===== src/rtl/spi_tx_arbiter_pkg.sv =====
// Shared types and constants for the SPI transmit arbiter.
package spi_pkg;

  localparam int unsigned SPI_BYTE_W = 8;

  typedef enum logic [2:0] {
    IDLE,
    LOAD,
    WAIT_LO,
    HOLD,
    GAP
  } arb_state_t;

  // Index width that stays legal for a single requester.
  function automatic int unsigned idx_width(input int unsigned n);
    return (n > 1) ? $clog2(n) : 1;
  endfunction

endpackage


===== src/rtl/spi_tx_arbiter_if.sv =====
// Client request/ack bus plus the byte-engine handshake seen by the SPI transmit arbiter.
interface spi_tx_arbiter_if
  import spi_pkg::*;
#(
  parameter int unsigned NUM_REQ = 4
) ();

  localparam int unsigned IdW = idx_width(NUM_REQ);

  logic [NUM_REQ-1:0]            req;
  logic [SPI_BYTE_W*NUM_REQ-1:0] wdata;
  logic [NUM_REQ-1:0]            last;
  logic [NUM_REQ-1:0]            ack;
  logic [NUM_REQ-1:0]            cs_n;
  logic                          busy;
  logic [IdW-1:0]                grant_id;
  logic                          timeout_err;
  logic                          spi_load;
  logic [SPI_BYTE_W-1:0]         spi_byte;
  logic                          spi_done;

  // Arbiter side.
  modport slave (
    input  req, wdata, last, spi_done,
    output ack, cs_n, busy, grant_id, timeout_err, spi_load, spi_byte
  );

  // Clients and byte engine side.
  modport master (
    output req, wdata, last, spi_done,
    input  ack, cs_n, busy, grant_id, timeout_err, spi_load, spi_byte
  );

endinterface


===== src/rtl/spi_tx_arbiter_rr.sv =====
// Combinational round-robin picker: first asserted request at or after ptr, wrapping.
module rr_arbiter
  import spi_pkg::*;
#(
  parameter int unsigned NUM_REQ = 4,
  localparam int unsigned IdW = idx_width(NUM_REQ)
) (
  input  logic [NUM_REQ-1:0] req,
  input  logic [IdW-1:0]     ptr,
  output logic               grant_valid,
  output logic [IdW-1:0]     grant_idx
);

  localparam int unsigned SumW = IdW + 1;

  logic [SumW-1:0] scan;

  always_comb begin
    grant_valid = 1'b0;
    grant_idx   = '0;
    scan        = '0;
    for (int unsigned k = 0; k < NUM_REQ; k++) begin
      scan = {1'b0, ptr} + SumW'(k);
      if (scan >= SumW'(NUM_REQ)) begin
        scan = scan - SumW'(NUM_REQ);
      end
      if (!grant_valid && req[scan[IdW-1:0]]) begin
        grant_valid = 1'b1;
        grant_idx   = scan[IdW-1:0];
      end
    end
  end

endmodule


===== src/rtl/spi_tx_arbiter.sv =====
// Shares one byte-serial SPI engine among NUM_REQ clients, one chip select per client,
// round-robin per multi-byte transaction with lock and engine-done timeouts.
module spi_tx_arbiter
  import spi_pkg::*;
#(
  parameter int unsigned NUM_REQ      = 4,
  parameter int unsigned CS_GAP       = 4,
  parameter int unsigned LOCK_TIMEOUT = 255,
  parameter int unsigned DONE_TIMEOUT = 1023
) (
  input logic             clock,
  input logic             reset,
  spi_tx_arbiter_if.slave bus
);

  localparam int unsigned IdW   = idx_width(NUM_REQ);
  localparam int unsigned GapW  = $clog2(CS_GAP + 1);
  localparam int unsigned LockW = $clog2(LOCK_TIMEOUT + 1);
  localparam int unsigned DoneW = $clog2(DONE_TIMEOUT + 1);

  localparam logic [GapW-1:0]  GapMax  = GapW'(CS_GAP - 1);
  localparam logic [LockW-1:0] LockMax = LockW'(LOCK_TIMEOUT - 1);
  localparam logic [DoneW-1:0] DoneMax = DoneW'(DONE_TIMEOUT - 1);
  localparam logic [IdW-1:0]   LastId  = IdW'(NUM_REQ - 1);

  arb_state_t            state_q, state_d;
  logic [IdW-1:0]        grant_q, grant_d;
  logic [IdW-1:0]        ptr_q, ptr_d;
  logic [SPI_BYTE_W-1:0] byte_q, byte_d;
  logic                  last_q, last_d;
  logic [NUM_REQ-1:0]    ack_q, ack_d;
  logic                  terr_q, terr_d;
  logic                  done_s1_q, done_s2_q;
  logic [DoneW-1:0]      done_cnt_q, done_cnt_d;
  logic [LockW-1:0]      lock_cnt_q, lock_cnt_d;
  logic [GapW-1:0]       gap_cnt_q, gap_cnt_d;

  logic                  rr_valid;
  logic [IdW-1:0]        rr_idx;
  logic [SPI_BYTE_W-1:0] wbyte [NUM_REQ];
  logic [NUM_REQ-1:0]    cs_n;

  for (genvar g = 0; g < NUM_REQ; g++) begin : g_unpack
    assign wbyte[g] = bus.wdata[g*SPI_BYTE_W +: SPI_BYTE_W];
  end

  rr_arbiter #(
    .NUM_REQ (NUM_REQ)
  ) u_rr (
    .req         (bus.req),
    .ptr         (ptr_q),
    .grant_valid (rr_valid),
    .grant_idx   (rr_idx)
  );

  always_ff @(posedge clock) begin
    if (!reset) begin
      state_q    <= IDLE;
      grant_q    <= '0;
      ptr_q      <= '0;
      byte_q     <= '0;
      last_q     <= 1'b0;
      ack_q      <= '0;
      terr_q     <= 1'b0;
      done_s1_q  <= 1'b0;
      done_s2_q  <= 1'b0;
      done_cnt_q <= '0;
      lock_cnt_q <= '0;
      gap_cnt_q  <= '0;
    end else begin
      state_q    <= state_d;
      grant_q    <= grant_d;
      ptr_q      <= ptr_d;
      byte_q     <= byte_d;
      last_q     <= last_d;
      ack_q      <= ack_d;
      terr_q     <= terr_d;
      done_s1_q  <= bus.spi_done;
      done_s2_q  <= done_s1_q;
      done_cnt_q <= done_cnt_d;
      lock_cnt_q <= lock_cnt_d;
      gap_cnt_q  <= gap_cnt_d;
    end
  end

  always_comb begin
    state_d    = state_q;
    grant_d    = grant_q;
    ptr_d      = ptr_q;
    byte_d     = byte_q;
    last_d     = last_q;
    ack_d      = '0;
    terr_d     = 1'b0;
    done_cnt_d = done_cnt_q;
    lock_cnt_d = lock_cnt_q;
    gap_cnt_d  = gap_cnt_q;

    unique case (state_q)
      IDLE: begin
        if (rr_valid) begin
          grant_d = rr_idx;
          byte_d  = wbyte[rr_idx];
          last_d  = bus.last[rr_idx];
          state_d = LOAD;
        end
      end
      LOAD: begin
        if (done_s2_q) begin
          state_d = WAIT_LO;
        end else if (done_cnt_q == DoneMax) begin
          terr_d  = 1'b1;
          state_d = GAP;
        end else begin
          done_cnt_d = done_cnt_q + 1'b1;
        end
      end
      WAIT_LO: begin
        if (!done_s2_q) begin
          ack_d[grant_q] = 1'b1;
          state_d        = last_q ? GAP : HOLD;
        end else if (done_cnt_q == DoneMax) begin
          terr_d  = 1'b1;
          state_d = GAP;
        end else begin
          done_cnt_d = done_cnt_q + 1'b1;
        end
      end
      HOLD: begin
        // The ack cycle itself never starts a new byte; the owner is still dropping req.
        if ((ack_q == '0) && bus.req[grant_q]) begin
          byte_d  = wbyte[grant_q];
          last_d  = bus.last[grant_q];
          state_d = LOAD;
        end else if (lock_cnt_q == LockMax) begin
          terr_d  = 1'b1;
          state_d = GAP;
        end else begin
          lock_cnt_d = lock_cnt_q + 1'b1;
        end
      end
      GAP: begin
        if (gap_cnt_q == GapMax) begin
          state_d = IDLE;
          ptr_d   = (grant_q == LastId) ? '0 : grant_q + 1'b1;
        end else begin
          gap_cnt_d = gap_cnt_q + 1'b1;
        end
      end
      default: state_d = IDLE;
    endcase

    // Every counter restarts from zero on entry to a new state.
    if (state_d != state_q) begin
      done_cnt_d = '0;
      lock_cnt_d = '0;
      gap_cnt_d  = '0;
    end
  end

  always_comb begin
    cs_n = '1;
    if (state_q inside {LOAD, WAIT_LO, HOLD}) begin
      cs_n[grant_q] = 1'b0;
    end
  end

  assign bus.cs_n        = cs_n;
  assign bus.ack         = ack_q;
  assign bus.busy        = (state_q != IDLE);
  assign bus.grant_id    = grant_q;
  assign bus.timeout_err = terr_q;
  assign bus.spi_load    = (state_q == LOAD);
  assign bus.spi_byte    = byte_q;

endmodule


===== src/flat_wrapper.sv =====
// flat-port wrapper written by rule: the top's interface ports become plain ports
module spi_tx_arbiter_flat import spi_pkg::*;
#(
  parameter int unsigned NUM_REQ      = 4,
  parameter int unsigned CS_GAP       = 4,
  parameter int unsigned LOCK_TIMEOUT = 255,
  parameter int unsigned DONE_TIMEOUT = 1023
)
  (clock, reset, bus_req, bus_wdata, bus_last, bus_spi_done, bus_ack, bus_cs_n, bus_busy, bus_grant_id, bus_timeout_err, bus_spi_load, bus_spi_byte);
  spi_tx_arbiter_if #(.NUM_REQ(NUM_REQ)) bus_i ();
  input logic clock;
  input logic reset;
  input wire logic [$bits(bus_i.req)-1:0] bus_req;
  input wire logic [$bits(bus_i.wdata)-1:0] bus_wdata;
  input wire logic [$bits(bus_i.last)-1:0] bus_last;
  input wire logic [$bits(bus_i.spi_done)-1:0] bus_spi_done;
  output wire logic [$bits(bus_i.ack)-1:0] bus_ack;
  output wire logic [$bits(bus_i.cs_n)-1:0] bus_cs_n;
  output wire logic [$bits(bus_i.busy)-1:0] bus_busy;
  output wire logic [$bits(bus_i.grant_id)-1:0] bus_grant_id;
  output wire logic [$bits(bus_i.timeout_err)-1:0] bus_timeout_err;
  output wire logic [$bits(bus_i.spi_load)-1:0] bus_spi_load;
  output wire logic [$bits(bus_i.spi_byte)-1:0] bus_spi_byte;
  assign bus_i.req = bus_req;
  assign bus_i.wdata = bus_wdata;
  assign bus_i.last = bus_last;
  assign bus_i.spi_done = bus_spi_done;
  assign bus_ack = bus_i.ack;
  assign bus_cs_n = bus_i.cs_n;
  assign bus_busy = bus_i.busy;
  assign bus_grant_id = bus_i.grant_id;
  assign bus_timeout_err = bus_i.timeout_err;
  assign bus_spi_load = bus_i.spi_load;
  assign bus_spi_byte = bus_i.spi_byte;
  spi_tx_arbiter #(.NUM_REQ(NUM_REQ), .CS_GAP(CS_GAP), .LOCK_TIMEOUT(LOCK_TIMEOUT), .DONE_TIMEOUT(DONE_TIMEOUT)) u_core (.clock(clock), .reset(reset), .bus(bus_i));
endmodule

===== config.mk =====
export PLATFORM = ihp-sg13g2
export DESIGN_NAME = spi_tx_arbiter_flat
export DESIGN_NICKNAME = d
export VERILOG_FILES = /design/src/rtl/spi_tx_arbiter_pkg.sv /design/src/rtl/spi_tx_arbiter_if.sv /design/src/rtl/spi_tx_arbiter_rr.sv /design/src/rtl/spi_tx_arbiter.sv /design/src/flat_wrapper.sv
export SDC_FILE = /design/constraint.sdc
export NUM_CORES = 1
export LEC_CHECK = 0
export ABC_CLOCK_PERIOD_IN_PS = 2750
export BUFFER_PORTS_ARGS = -buffer_cell sg13g2_buf_4
export CORE_ASPECT_RATIO = 1.1
export CORE_MARGIN = 35
export CORE_UTILIZATION = 60
export DETAILED_ROUTE_END_ITERATION = 16
export GPL_TIMING_DRIVEN = 0
export PLACE_DENSITY = 0.91
export SKIP_CTS_REPAIR_TIMING = 1
export SYNTH_ARGS = -nofsm -noshare
export SYNTH_HDL_FRONTEND = slang
export SYNTH_SLANG_ARGS = --single-unit

===== constraint.sdc =====
create_clock -name clock -period 2.75 [get_ports clock]
set_clock_uncertainty 0.1 [all_clocks]
set_input_delay 0.275 -clock clock [delete_from_list [all_inputs] [get_ports clock]]
set_output_delay 0.275 -clock clock [all_outputs]
set_load 0.02 [all_outputs]

==> metrics.md, run 1 <==
| Metric | Value |
|---|---|
| DR WL/cell | `28.02 um` |
| Die Y | `166.7 um` |
| Dpl hpwl | `10400 um` |
| Final Max Tran Viols | `0` |
| Worst Path Arrival | `1.88 ns` |
| Predominant post-synthesis flop cell | `dfrbpq_1` |
| Fin cells | `447` |
| CP Launch Type | `input port` |
| RSZ-0062 raised after global routing | `no` |
| Final-stage net count | `488` |
| Avg Inst Size Synth | `16.46 um^2` |
| IO Pins | `64` |
| Max_cap viols | `0` |
| Critical path type | `input port to register` |
| Min cycle time layout | `1.867 ns` |
| Most common cell after layout, fill and taps aside | `buf_4` |
| Tapcells inserted | `0` |
| Max-fanout violation count | `0` |
| First-pass GRT wire length | `18450 um` |
| Initial Util | `64.05%` |
| Largest net degree at the start of global routing | `9` |
| Clock slew at reported path FFs | `0.05 ns` |
| HP Class | `input port to register` |
| Clock sinks | `44` |
| Yosys warning count | `1` |
| Most frequent cells in the layout | `buf_4 (75), nor2_1 (44), dfrbpq_1 (44), tiehi (44), buf_1 (25)` |
| Worst-skew pair later-pin latency | `0.23 ns` |
| Antenna-violating nets left | `0` |
| Area grow syn2layout | `29.58%` |
| GPL Wtd Cong | `0.5663` |
| First-pass detailed-route iteration total | `4` |
| Vias in the first global route | `2703` |
| Seq/Total Area, Yosys | `42.23%` |
| Worst slew pin tran | `0.3707 ns` |
| Final wirelength | `12530 um` |
| Port bufs | `63` |
| Mapped Cells | `310` |
| CTS tree | `done` |
| FF/Latch Area | `0.002156 mm^2` |
| Element type at the critical path end | `register` |
| Outcome | `finished clean` |
| CTS buffer count | `9` |
| Overall global routing resource usage | `6.267%` |
| Placed Cells | `434` |
| Core region area | `0.007969 mm^2` |
| DIE WIDTH | `157.9 um` |
| Setup violations, final | `0` |
| Via count | `2783` |
| Crit path largest cell delay | `0.21 ns` |
| Starting DRT DRC Count | `208` |
| Deepest clock path buffer count | `2` |
| Overflow after GRT | `0` |
| Fmax | `0.5355 GHz` |
| Area of the multi-input gates | `0.002709 mm^2` |
| Register bit count reported by yosys | `44` |
| CP required | `2.76 ns` |
| Slew Limit Headroom | `85.21%` |
| Distinct cells, synth | `33` |
| DRC Markers | `0` |
| Die ar. | `0.02633 mm^2` |
| Max H-tree Level | `3` |
| Worst path cell trace | `buf_4 > nor2_1 > buf_2 > buf_1 > nor2_1 > a21oi_2 > buf_1 > buf_2 > buf_1 > a221oi_1 > nor4_1 > a21o_1` |
| LEAKAGE | `131.2 nW` |
| Hold Vio Cnt, Final | `0` |
| Power Dens Cells | `212.9 mW/mm^2` |
| Slowest cell on crit path | `buf_1` |
| CTS root buf | `buf_4` |
| Share of cells above drive strength 1 | `19.91%` |
| Vias per cell | `6.226` |
| VDD IR max | `1.548 mV` |
| Diodes inserted | `0` |
| Highest fanout seen on the critical path | `8` |
| Final Cycle Share | `67.90%` |
| Fillers | `307` |
| Setup_tns | `0 ns` |
| Row cnt | `24` |
| Post-Syn Area | `0.005104 mm^2` |
| Worst path most repeated cell | `buf_1` |
| Initial antenna violation count | `0` |
-- critical path, delay by kind of cell --
kind | cells | cell delay [ns]
compound gates | 3 | 0.39
simple gates | 3 | 0.33
buf+inv | 6 | 0.91
-- kinds of logic (layout without fill, tap and decap cells) --
| family | after synthesis | after routing | share of synthesized area (%) |
|---|---|---|---|
| xor gates and xnor gates | 17 | 17 | 4.835 |
| DFF | 44 | 44 | 42.23 |
| buffers and inverters | 30 | 124 | 4.550 |
| AOI/OAI and AO/OA | 49 | 49 | 11.91 |
| muxes | 13 | 13 | 8.532 |
| and+or+nand+nor | 156 | 156 | 27.80 |
| other | 1 | 44 | 0.1422 |
-- sequential cells by signal (all words and copies together), names as in the netlist --
register and cells:
u_core.bus.ack 4, u_core.bus.grant_id 2, u_core.done_s1_q 1, u_core.lock_cnt_q 8, u_core.bus.timeout_err 1, u_core.bus.spi_byte 8, u_core.done_s2_q 1, u_core.done_cnt_q 10
u_core.gap_cnt_q 3, u_core.ptr_q 2, u_core.state_q 3, u_core.last_q 1
-- stage by stage --
step / area, um^2 / hold slack [ns] / utilization [%] / total power [mW] / setup WS [ns]
finish: 6613 / 0.09922 / 82.99 / 1.408 / 0.8826
global route: 6613 / 0.06473 / 82.99 / 1.464 / 0.7961
CTS: 6613 / 0.08196 / 82.99 / 1.416 / 0.9277
detailed placement: 6461 / 0.1544 / 81.08 / 1.150 / 0.7149
global placement: 6330 / 0.1514 / 79.44 / 1.134 / 1.083
floorplan: 5416 / 0.1486 / - / 1.041 / 1.323
-- power breakdown --
group | switching [mW] | total, mW | internal [mW]
clock network | 0.141 | 0.265 | 0.125
registers | 0.00951 | 0.902 | 0.892
logic | 0.122 | 0.241 | 0.118
-- final cells by class --
cell class	instances	area share, %
Clock inverter	4	0.3292
Sequential cell	44	32.59
Clock buffer	9	1.975
Inverter	12	0.9877
Buffer	18	2.524
Timing Repair Buffer	81	15.80
Tie cell	44	4.829
Multi-Input combinational cell	235	40.96
-- synth_stat cells (7+ instances only) --
library cell | instances | share of area, %
dfrbpq_1 | 44 | 42
nor2_1 | 44 | 6.3
nor2b_1 | 24 | 4.3
nand3_1 | 20 | 3.6
a221oi_1 | 19 | 5.4
nor4_1 | 13 | 2.8
xor2_1 | 13 | 3.7
a21o_1 | 12 | 3.0
inv_1 | 12 | 1.3
nand2_1 | 11 | 1.6
mux4_1 | 10 | 7.5
nor3_1 | 10 | 1.8
a21oi_1 | 9 | 1.6
and2_1 | 8 | 1.4
buf_2 | 8 | 1.4
buf_1 | 7 | 1.0
nand2b_1 | 7 | 1.2
-- path summary, 6_finish.rpt --
check                          startpoint                                  end  slack (ns)  cells after the start
min reg2reg   u_core.done_s1_q$_SDFF_PN0_          u_core.done_s2_q$_SDFF_PN0_        0.17                      1
min                          bus_spi_done          u_core.done_s1_q$_SDFF_PN0_         0.1                      2
max reg2reg  u_core.state_q[0]$_SDFF_PN0_    u_core.done_cnt_q[9]$_SDFFE_PP0P_        0.92                     10
max                            bus_req[1]  u_core.bus.spi_byte[4]$_SDFFE_PN0P_        0.88                     12
-- metal layers --
layer	vias to the layer above	global-route usage (%)	routed length, um
Metal5	-	0	0
Metal2	1235	15.64	6341
Metal4	0	0.3124	990
Metal1	1399	-	-
Metal3	149	9.655	5195
Note: power is estimated with default switching activity, not from simulation.
==> inputs of run 2 (changes only) <==
Settings changed: ABC_CLOCK_PERIOD_IN_PS 2750 to 1700, CORE_UTILIZATION 60 to 51, PLACE_DENSITY 0.91 to 0.83.
Clock period 2.75 ns to 1.7 ns, I/O delays scaled along.
==> run 2 against run 1 <==
Via count is 1.4% higher. Critical path depth stayed put. Hold slack better by 0.067 ns. First-iteration DRC count is 21% lower. Critical path type unchanged. Critical endpoint is now u_core.bus.spi_byte[1]$_SDFFE_PN0P_. Largest cell class unchanged. Largest power group unchanged.
==> metrics.md, run 2 (synthesized netlist as in run 1, its figures left out) <==
| Metric | Value |
|---|---|
| Int Power | `1.851 mW (+63%)` |
| Clock sinks | `44 (unchanged)` |
| Area grow syn2layout | `32.74%` |
| Sw frac | `19.66% (+0.28 points)` |
| Setup violations, final | `0 (unchanged)` |
| CP required | `1.72 ns (-1.04 ns)` |
| Reg2reg end | `u_core.bus.spi_byte[1]$_SDFFE_PN0P_` |
| Max H-tree Level | `3 (unchanged)` |
| Die ar. | `0.02893 mm^2 (+9.9%)` |
| Slew Limit Headroom | `88.09% (+2.9 points)` |
| Starting DRT DRC Count | `164 (-21%)` |
| Bufs and invs on worst path | `6 (unchanged)` |
| IO Pins | `64 (unchanged)` |
| DIE WIDTH | `165.4 um (+4.7%)` |
| Sequential fraction of design power | `63.3% (-0.7 points)` |
| Clk pwr share | `19.3% (+0.4 points)` |
| Most common cell after layout, fill and taps aside | `buf_4` |
| Dpl hpwl | `10060 um (-3.3%)` |
| Final Max Tran Viols | `0 (unchanged)` |
| Max-fanout violation count | `0 (unchanged)` |
| CTS root buf | `buf_4` |
| Comb power frac | `17.4% (+0.3 points)` |
| DRC Markers | `0 (unchanged)` |
| Initial antenna violation count | `0 (unchanged)` |
| Setup_tns | `0 ns (unchanged)` |
| Post-route cell area | `0.006775 mm^2 (+2.4%)` |
| Overflow after GRT | `0 (unchanged)` |
| Vias per cell | `6.175 (-0.82%)` |
| Element type at the critical path end | `register` |
| Final-stage net count | `498 (+2.0%)` |
| Core region area | `0.009700 mm^2 (+22%)` |
| Clock slew at reported path FFs | `0.05 ns (about the same)` |
| CP Launch Type | `input port` |
| Most frequent cells in the layout | `buf_4 (78), nor2_1 (44), dfrbpq_1 (44), tiehi (44), buf_1 (25)` |
| Worst hold stages | `4 (+2)` |
| VDD IR max | `5.194 mV (+240%)` |
| Worst-skew pair later-pin latency | `0.23 ns (about the same)` |
| Number of flip-flops in the largest register | `10 (unchanged)` |
| GPL Wtd Cong | `0.5546 (-2.1%)` |
| CTS tree | `done` |
| Port bufs | `63 (unchanged)` |
| Largest register by flop count | `u_core.done_cnt_q` |
| Deepest clock path buffer count | `2 (unchanged)` |
| LEAKAGE | `221.1 nW (+69%)` |
| Outcome | `finished clean` |
| Via count | `2822 (+1.4%)` |
| Min cycle time layout | `1.657 ns` |
| Worst setup slack after layout | `0.04349 ns (-0.8391 ns)` |
| Worst path cell trace | `buf_4 > nor2_1 > buf_2 > buf_1 > nor2_1 > a21oi_2 > buf_2 > buf_2 > buf_1 > a221oi_1 > nor4_1 > a21o_1` |
| Placed Area | `0.006461 mm^2 (unchanged)` |
| Top Family by Delay on Critical Path | `buffers and inverters` |
| Die Y | `174.9 um (+4.9%)` |
| Share of cells above drive strength 1 | `21.44% (+1.5 points)` |
| Endpoint, Worst Hold | `u_core.bus.spi_byte[6]$_SDFFE_PN0P_` |
| Worst Path Arrival | `1.68 ns (-0.20 ns)` |
| First-pass GRT wire length | `18150 um (-1.6%)` |
| HP Class | `input port to register` |
| Vias in the first global route | `2637 (-2.4%)` |
| Hold Vio Cnt, Final | `0 (unchanged)` |
| Initial Util | `52.62% (-11 points)` |
| Antenna-violating nets left | `0 (unchanged)` |
| Tapcells inserted | `0 (unchanged)` |
| Row cnt | `27 (+13%)` |
| Worst r2r path cells | `10 (unchanged)` |
| Largest net degree at the start of global routing | `9 (unchanged)` |
| Highest fanout seen on the critical path | `8 (unchanged)` |
| Final wirelength | `12310 um (-1.7%)` |
| DR WL/cell | `26.93 um (-3.9%)` |
| Power Dens Cells | `340.1 mW/mm^2 (+60%)` |
| CTS buffer count | `9 (unchanged)` |
| Pre-CTS WS | `-0.2508 ns (-0.9656 ns)` |
| Critical path type | `input port to register` |
| Crit path largest cell delay | `0.18 ns (-0.03 ns)` |
| Overall global routing resource usage | `5.589% (-0.68 points)` |
| Max_cap viols | `0 (unchanged)` |
| First-pass detailed-route iteration total | `4 (unchanged)` |
| Fillers | `484 (+58%)` |
| Worst slew pin tran | `0.2986 ns (-0.07214 ns)` |
| Worst path most repeated cell | `buf_2` |
| Switching power | `452.9 uW (+66%)` |
| Setup slack, reg-to-reg | `0.09 ns (-0.83 ns)` |
| Diodes inserted | `0 (unchanged)` |
| Hold_sp | `bus_wdata[22]` |
| Final Cycle Share | `97.44%` |
| Fmax | `0.6037 GHz` |
| Reg2reg start | `u_core.ptr_q[0]$_SDFFE_PN0P_` |
| Slowest cell on crit path | `buf_1` |
## run 2: routing by layer
| layer | routed length (um) | vias to the layer above | GRT usage [%] |
|---|---|---|---|
| Metal1 | - | 1411 | - |
| Metal2 | 6707 | 1281 | 14.93 |
| Metal3 | 4925 | 128 | 8.024 |
| Metal4 | 655 | 2 | 0.04546 |
| Metal5 | 20 | - | 0 |
## run 2: how the worst max path moves through the flow
stage	end	from	cells after the start
floorplan	u_core.lock_cnt_q[0]$_SDFFE_PP0P_	u_core.bus.grant_id[0]$_SDFFE_PN0P_	8
global placement	u_core.last_q$_SDFFE_PN0P_	bus_req[3]	9
detailed placement	u_core.last_q$_SDFFE_PN0P_	bus_req[1]	12
CTS	u_core.done_cnt_q[0]$_SDFFE_PP0P_	u_core.state_q[0]$_SDFF_PN0_	10
global route	u_core.lock_cnt_q[2]$_SDFFE_PP0P_	u_core.state_q[0]$_SDFF_PN0_	10
finish	u_core.bus.spi_byte[1]$_SDFFE_PN0P_	bus_req[1]	12
## run 2: layout make-up
cell class                      instances  area [um^2]  share of cell area [%]
Buffer                                 18        181.4                   2.678
Clock buffer                            9        130.6                   1.928
Clock inverter                          4        21.77                  0.3214
Inverter                               12        65.32                  0.9641
Multi-Input combinational cell        235         2727                   40.25
Sequential cell                        44         2156                   31.82
Tie cell                               44        319.3                   4.713
Timing Repair Buffer                   91         1174                   17.33
## run 2: power by group through the flow
stage | registers, mW | logic, mW | clock network [mW]
finish | 1.46 | 0.401 | 0.444
global route | 1.46 | 0.430 | 0.504
CTS | 1.46 | 0.381 | 0.462
detailed placement | 1.48 | 0.379 | 0
global placement | 1.48 | 0.360 | 0
floorplan | 1.49 | 0.196 | 0
## run 2: per-stage QoR
step	hold WS, ns	power (mW)	util (%)	instances
2_1_floorplan	0.1486	1.683	-	353
6_report	0.1659	2.304	69.85	457
5_1_grt	0.1520	2.393	69.85	457
3_3_place_gp	0.1532	1.836	65.26	416
4_1_cts	-0.01581	2.301	68.18	447
3_5_place_dp	0.1615	1.857	66.61	434
## run 2: worst min-delay path: stages
cell and delay, ns:
buf_4 0.06, a221oi_1 0.11, nor4_1 0.05, a21o_1 0.08
==> inputs of run 3 (changes only) <==
Settings changed: ABC_AREA set to 0, ABC_CLOCK_PERIOD_IN_PS 1700 to 2050, CELL_PAD_IN_SITES_DETAIL_PLACEMENT set to 1, CELL_PAD_IN_SITES_GLOBAL_PLACEMENT set to 2, CORE_UTILIZATION 51 to 39, PLACE_DENSITY 0.83 to 0.91.
Clock period 1.7 ns to 2.05 ns, I/O delays scaled along.
==> run 3 against run 2 <==
Die area up 18%. Flip-flop and latch count stayed put. Hold slack got worse by 0.11 ns. Count of clock-buffer cells in the layout did not move. Power decreased by 17%. First-iteration DRC count is 13% lower.
==> metrics.md, run 3 (synthesized netlist as in run 1, its figures left out) <==
| Metric | Value |
|---|---|
| Power Dens Cells | `287.0 mW/mm^2 (-16%)` |
| CTS tree | `done` |
| Starting DRT DRC Count | `142 (-13%)` |
| DRC Markers | `0 (unchanged)` |
| Final Cycle Share | `89.09%` |
| Hold Vio Cnt, Final | `0 (unchanged)` |
| DIE WIDTH | `179.1 um (+8.3%)` |
| Via count | `2723 (-3.5%)` |
| Max H-tree Level | `3 (unchanged)` |
| Final-stage net count | `489 (-1.8%)` |
| Max-fanout violation count | `0 (unchanged)` |
| VDD IR max | `3.735 mV (-28%)` |
| Final Max Tran Viols | `0 (unchanged)` |
| Min cycle time layout | `1.826 ns` |
| Worst Path Arrival | `1.84 ns (+0.16 ns)` |
| Highest fanout seen on the critical path | `8 (unchanged)` |
| Crit path largest cell delay | `0.21 ns (+0.03 ns)` |
| Vias in the first global route | `2834 (+7.5%)` |
| Core region area | `0.01277 mm^2 (+32%)` |
| HP Class | `input port to register` |
| Area grow syn2layout | `29.93%` |
| Core Util, Final | `51.94% (-18 points)` |
| Slew Limit Headroom | `85.60% (-2.5 points)` |
| Die Y | `190.0 um (+8.6%)` |
| CTS buffer count | `9 (unchanged)` |
| Port bufs | `63 (unchanged)` |
| Fmax | `0.5476 GHz` |
| Number of flip-flops in the largest register | `10 (unchanged)` |
| Fillers | `904 (+87%)` |
| Setup violations, final | `0 (unchanged)` |
| Final wirelength | `13450 um (+9.3%)` |
| Total chip power | `1.903 mW (-17%)` |
| First-pass detailed-route iteration total | `4 (unchanged)` |
| Antenna-violating nets left | `0 (unchanged)` |
| CP Launch Type | `register` |
| Placed Cells | `434 (unchanged)` |
| Clock sinks | `44 (unchanged)` |
| Clock slew at reported path FFs | `0.05 ns (about the same)` |
| Worst setup slack after layout | `0.2237 ns (+0.1802 ns)` |
| Row cnt | `31 (+15%)` |
| Largest register by flop count | `u_core.done_cnt_q` |
| Critical path type | `register to register` |
| CTS root buf | `buf_4` |
| Die ar. | `0.03402 mm^2 (+18%)` |
| Vias per cell | `6.078 (-1.6%)` |
| Hold slack | `0.05190 ns (-0.1140 ns)` |
| Fin cells | `448 (-2.0%)` |
| Tapcells inserted | `0 (unchanged)` |
| Initial antenna violation count | `0 (unchanged)` |
| LEAKAGE | `372.6 nW (+69%)` |
| Dpl hpwl | `11120 um (+11%)` |
| IO Pins | `64 (unchanged)` |
| Worst path most repeated cell | `buf_1` |
| Share of cells above drive strength 1 | `20.09% (-1.4 points)` |
| GPL Wtd Cong | `0.5232 (-5.7%)` |
| Max_cap viols | `0 (unchanged)` |
| Element type at the critical path end | `register` |
| Most frequent cells in the layout | `buf_4 (75), nor2_1 (44), dfrbpq_1 (44), tiehi (44)` |
| Worst path cell trace | `inv_1 > a22oi_1 > a21o_1 > buf_2 > buf_1 > buf_1 > buf_1 > a221oi_1 > nor4_1 > a21o_1` |
| RSZ-0062 raised after global routing | `no` |
| Pre-CTS WS | `-0.08241 ns (+0.1684 ns)` |
| Most common cell after layout, fill and taps aside | `buf_4` |
| Outcome | `finished clean` |
| Slowest cell on crit path | `dfrbpq_1` |
| Diodes inserted | `0 (unchanged)` |
| Overflow after GRT | `0 (unchanged)` |
| DR WL/cell | `30.03 um (+11%)` |
| Overall global routing resource usage | `5.413% (-0.18 points)` |
| CP required | `2.06 ns (+0.34 ns)` |
| Largest net degree at the start of global routing | `9 (unchanged)` |
| Worst slew pin tran | `0.3610 ns (+0.06240 ns)` |
| Deepest clock path buffer count | `2 (unchanged)` |
| First-pass GRT wire length | `20560 um (+13%)` |
| Worst-skew pair later-pin latency | `0.24 ns (about the same)` |
| Initial Util | `39.97% (-13 points)` |
[run 3: cell count changes in the layout (fill, tap and decap cells not counted), sizes merged]
cell         before  now
buf             115  108
dlygate4sd3       3    1
[run 3: final cells by class]
cell class | count | area [um^2] | area share [%]
Clock buffer | 9 | 130.6 | 1.970
Inverter | 12 | 65.32 | 0.9850
Timing Repair Buffer | 82 | 1063 | 16.03
Tie cell | 44 | 319.3 | 4.815
Buffer | 18 | 166.9 | 2.517
Sequential cell | 44 | 2156 | 32.50
Clock inverter | 4 | 21.77 | 0.3283
Multi-Input combinational cell | 235 | 2709 | 40.85
[run 3: layer usage]
layer | up-vias | global-route usage, % | routed length (um)
Metal2 | 1260 | 15.08 | 7880
Metal5 | - | 0 | 28
Metal4 | 5 | 0.02571 | 375
Metal1 | 1397 | - | -
Metal3 | 61 | 7.320 | 5168
[run 3: where the power goes]
group | total (mW) | internal, mW | switching (mW)
clock | 0.371 | 0.167 | 0.204
combinational | 0.323 | 0.160 | 0.163
sequential | 1.21 | 1.20 | 0.0128
total | 1.90 | 1.52 | 0.379
[run 3: worst paths after layout]
path	start	end	slack [ns]	cells past startpoint
min reg2reg	u_core.done_s1_q$_SDFF_PN0_	u_core.done_s2_q$_SDFF_PN0_	0.17	1
max reg2reg	u_core.ptr_q[0]$_SDFFE_PN0P_	u_core.bus.spi_byte[1]$_SDFFE_PN0P_	0.22	10
min	reset	u_core.state_q[2]$_SDFF_PN0_	0.05	2
max	u_core.ptr_q[0]$_SDFFE_PN0P_	u_core.bus.spi_byte[1]$_SDFFE_PN0P_	0.22	10
[run 3: through the flow]
stage / cell area [um^2] / setup TNS, ns
detailed placement: 6461 / -0.3962
floorplan: 5416 / 0
CTS: 6613 / 0
global route: 6632 / 0
finish: 6632 / 0
global placement: 6330 / 0
[run 3: critical path, delay by kind of cell, from the launching register on]
family          cells  cell delay [ns]
compound gates      4             0.52
simple gates        1             0.16
buf+inv             5             0.71
flops               1             0.21
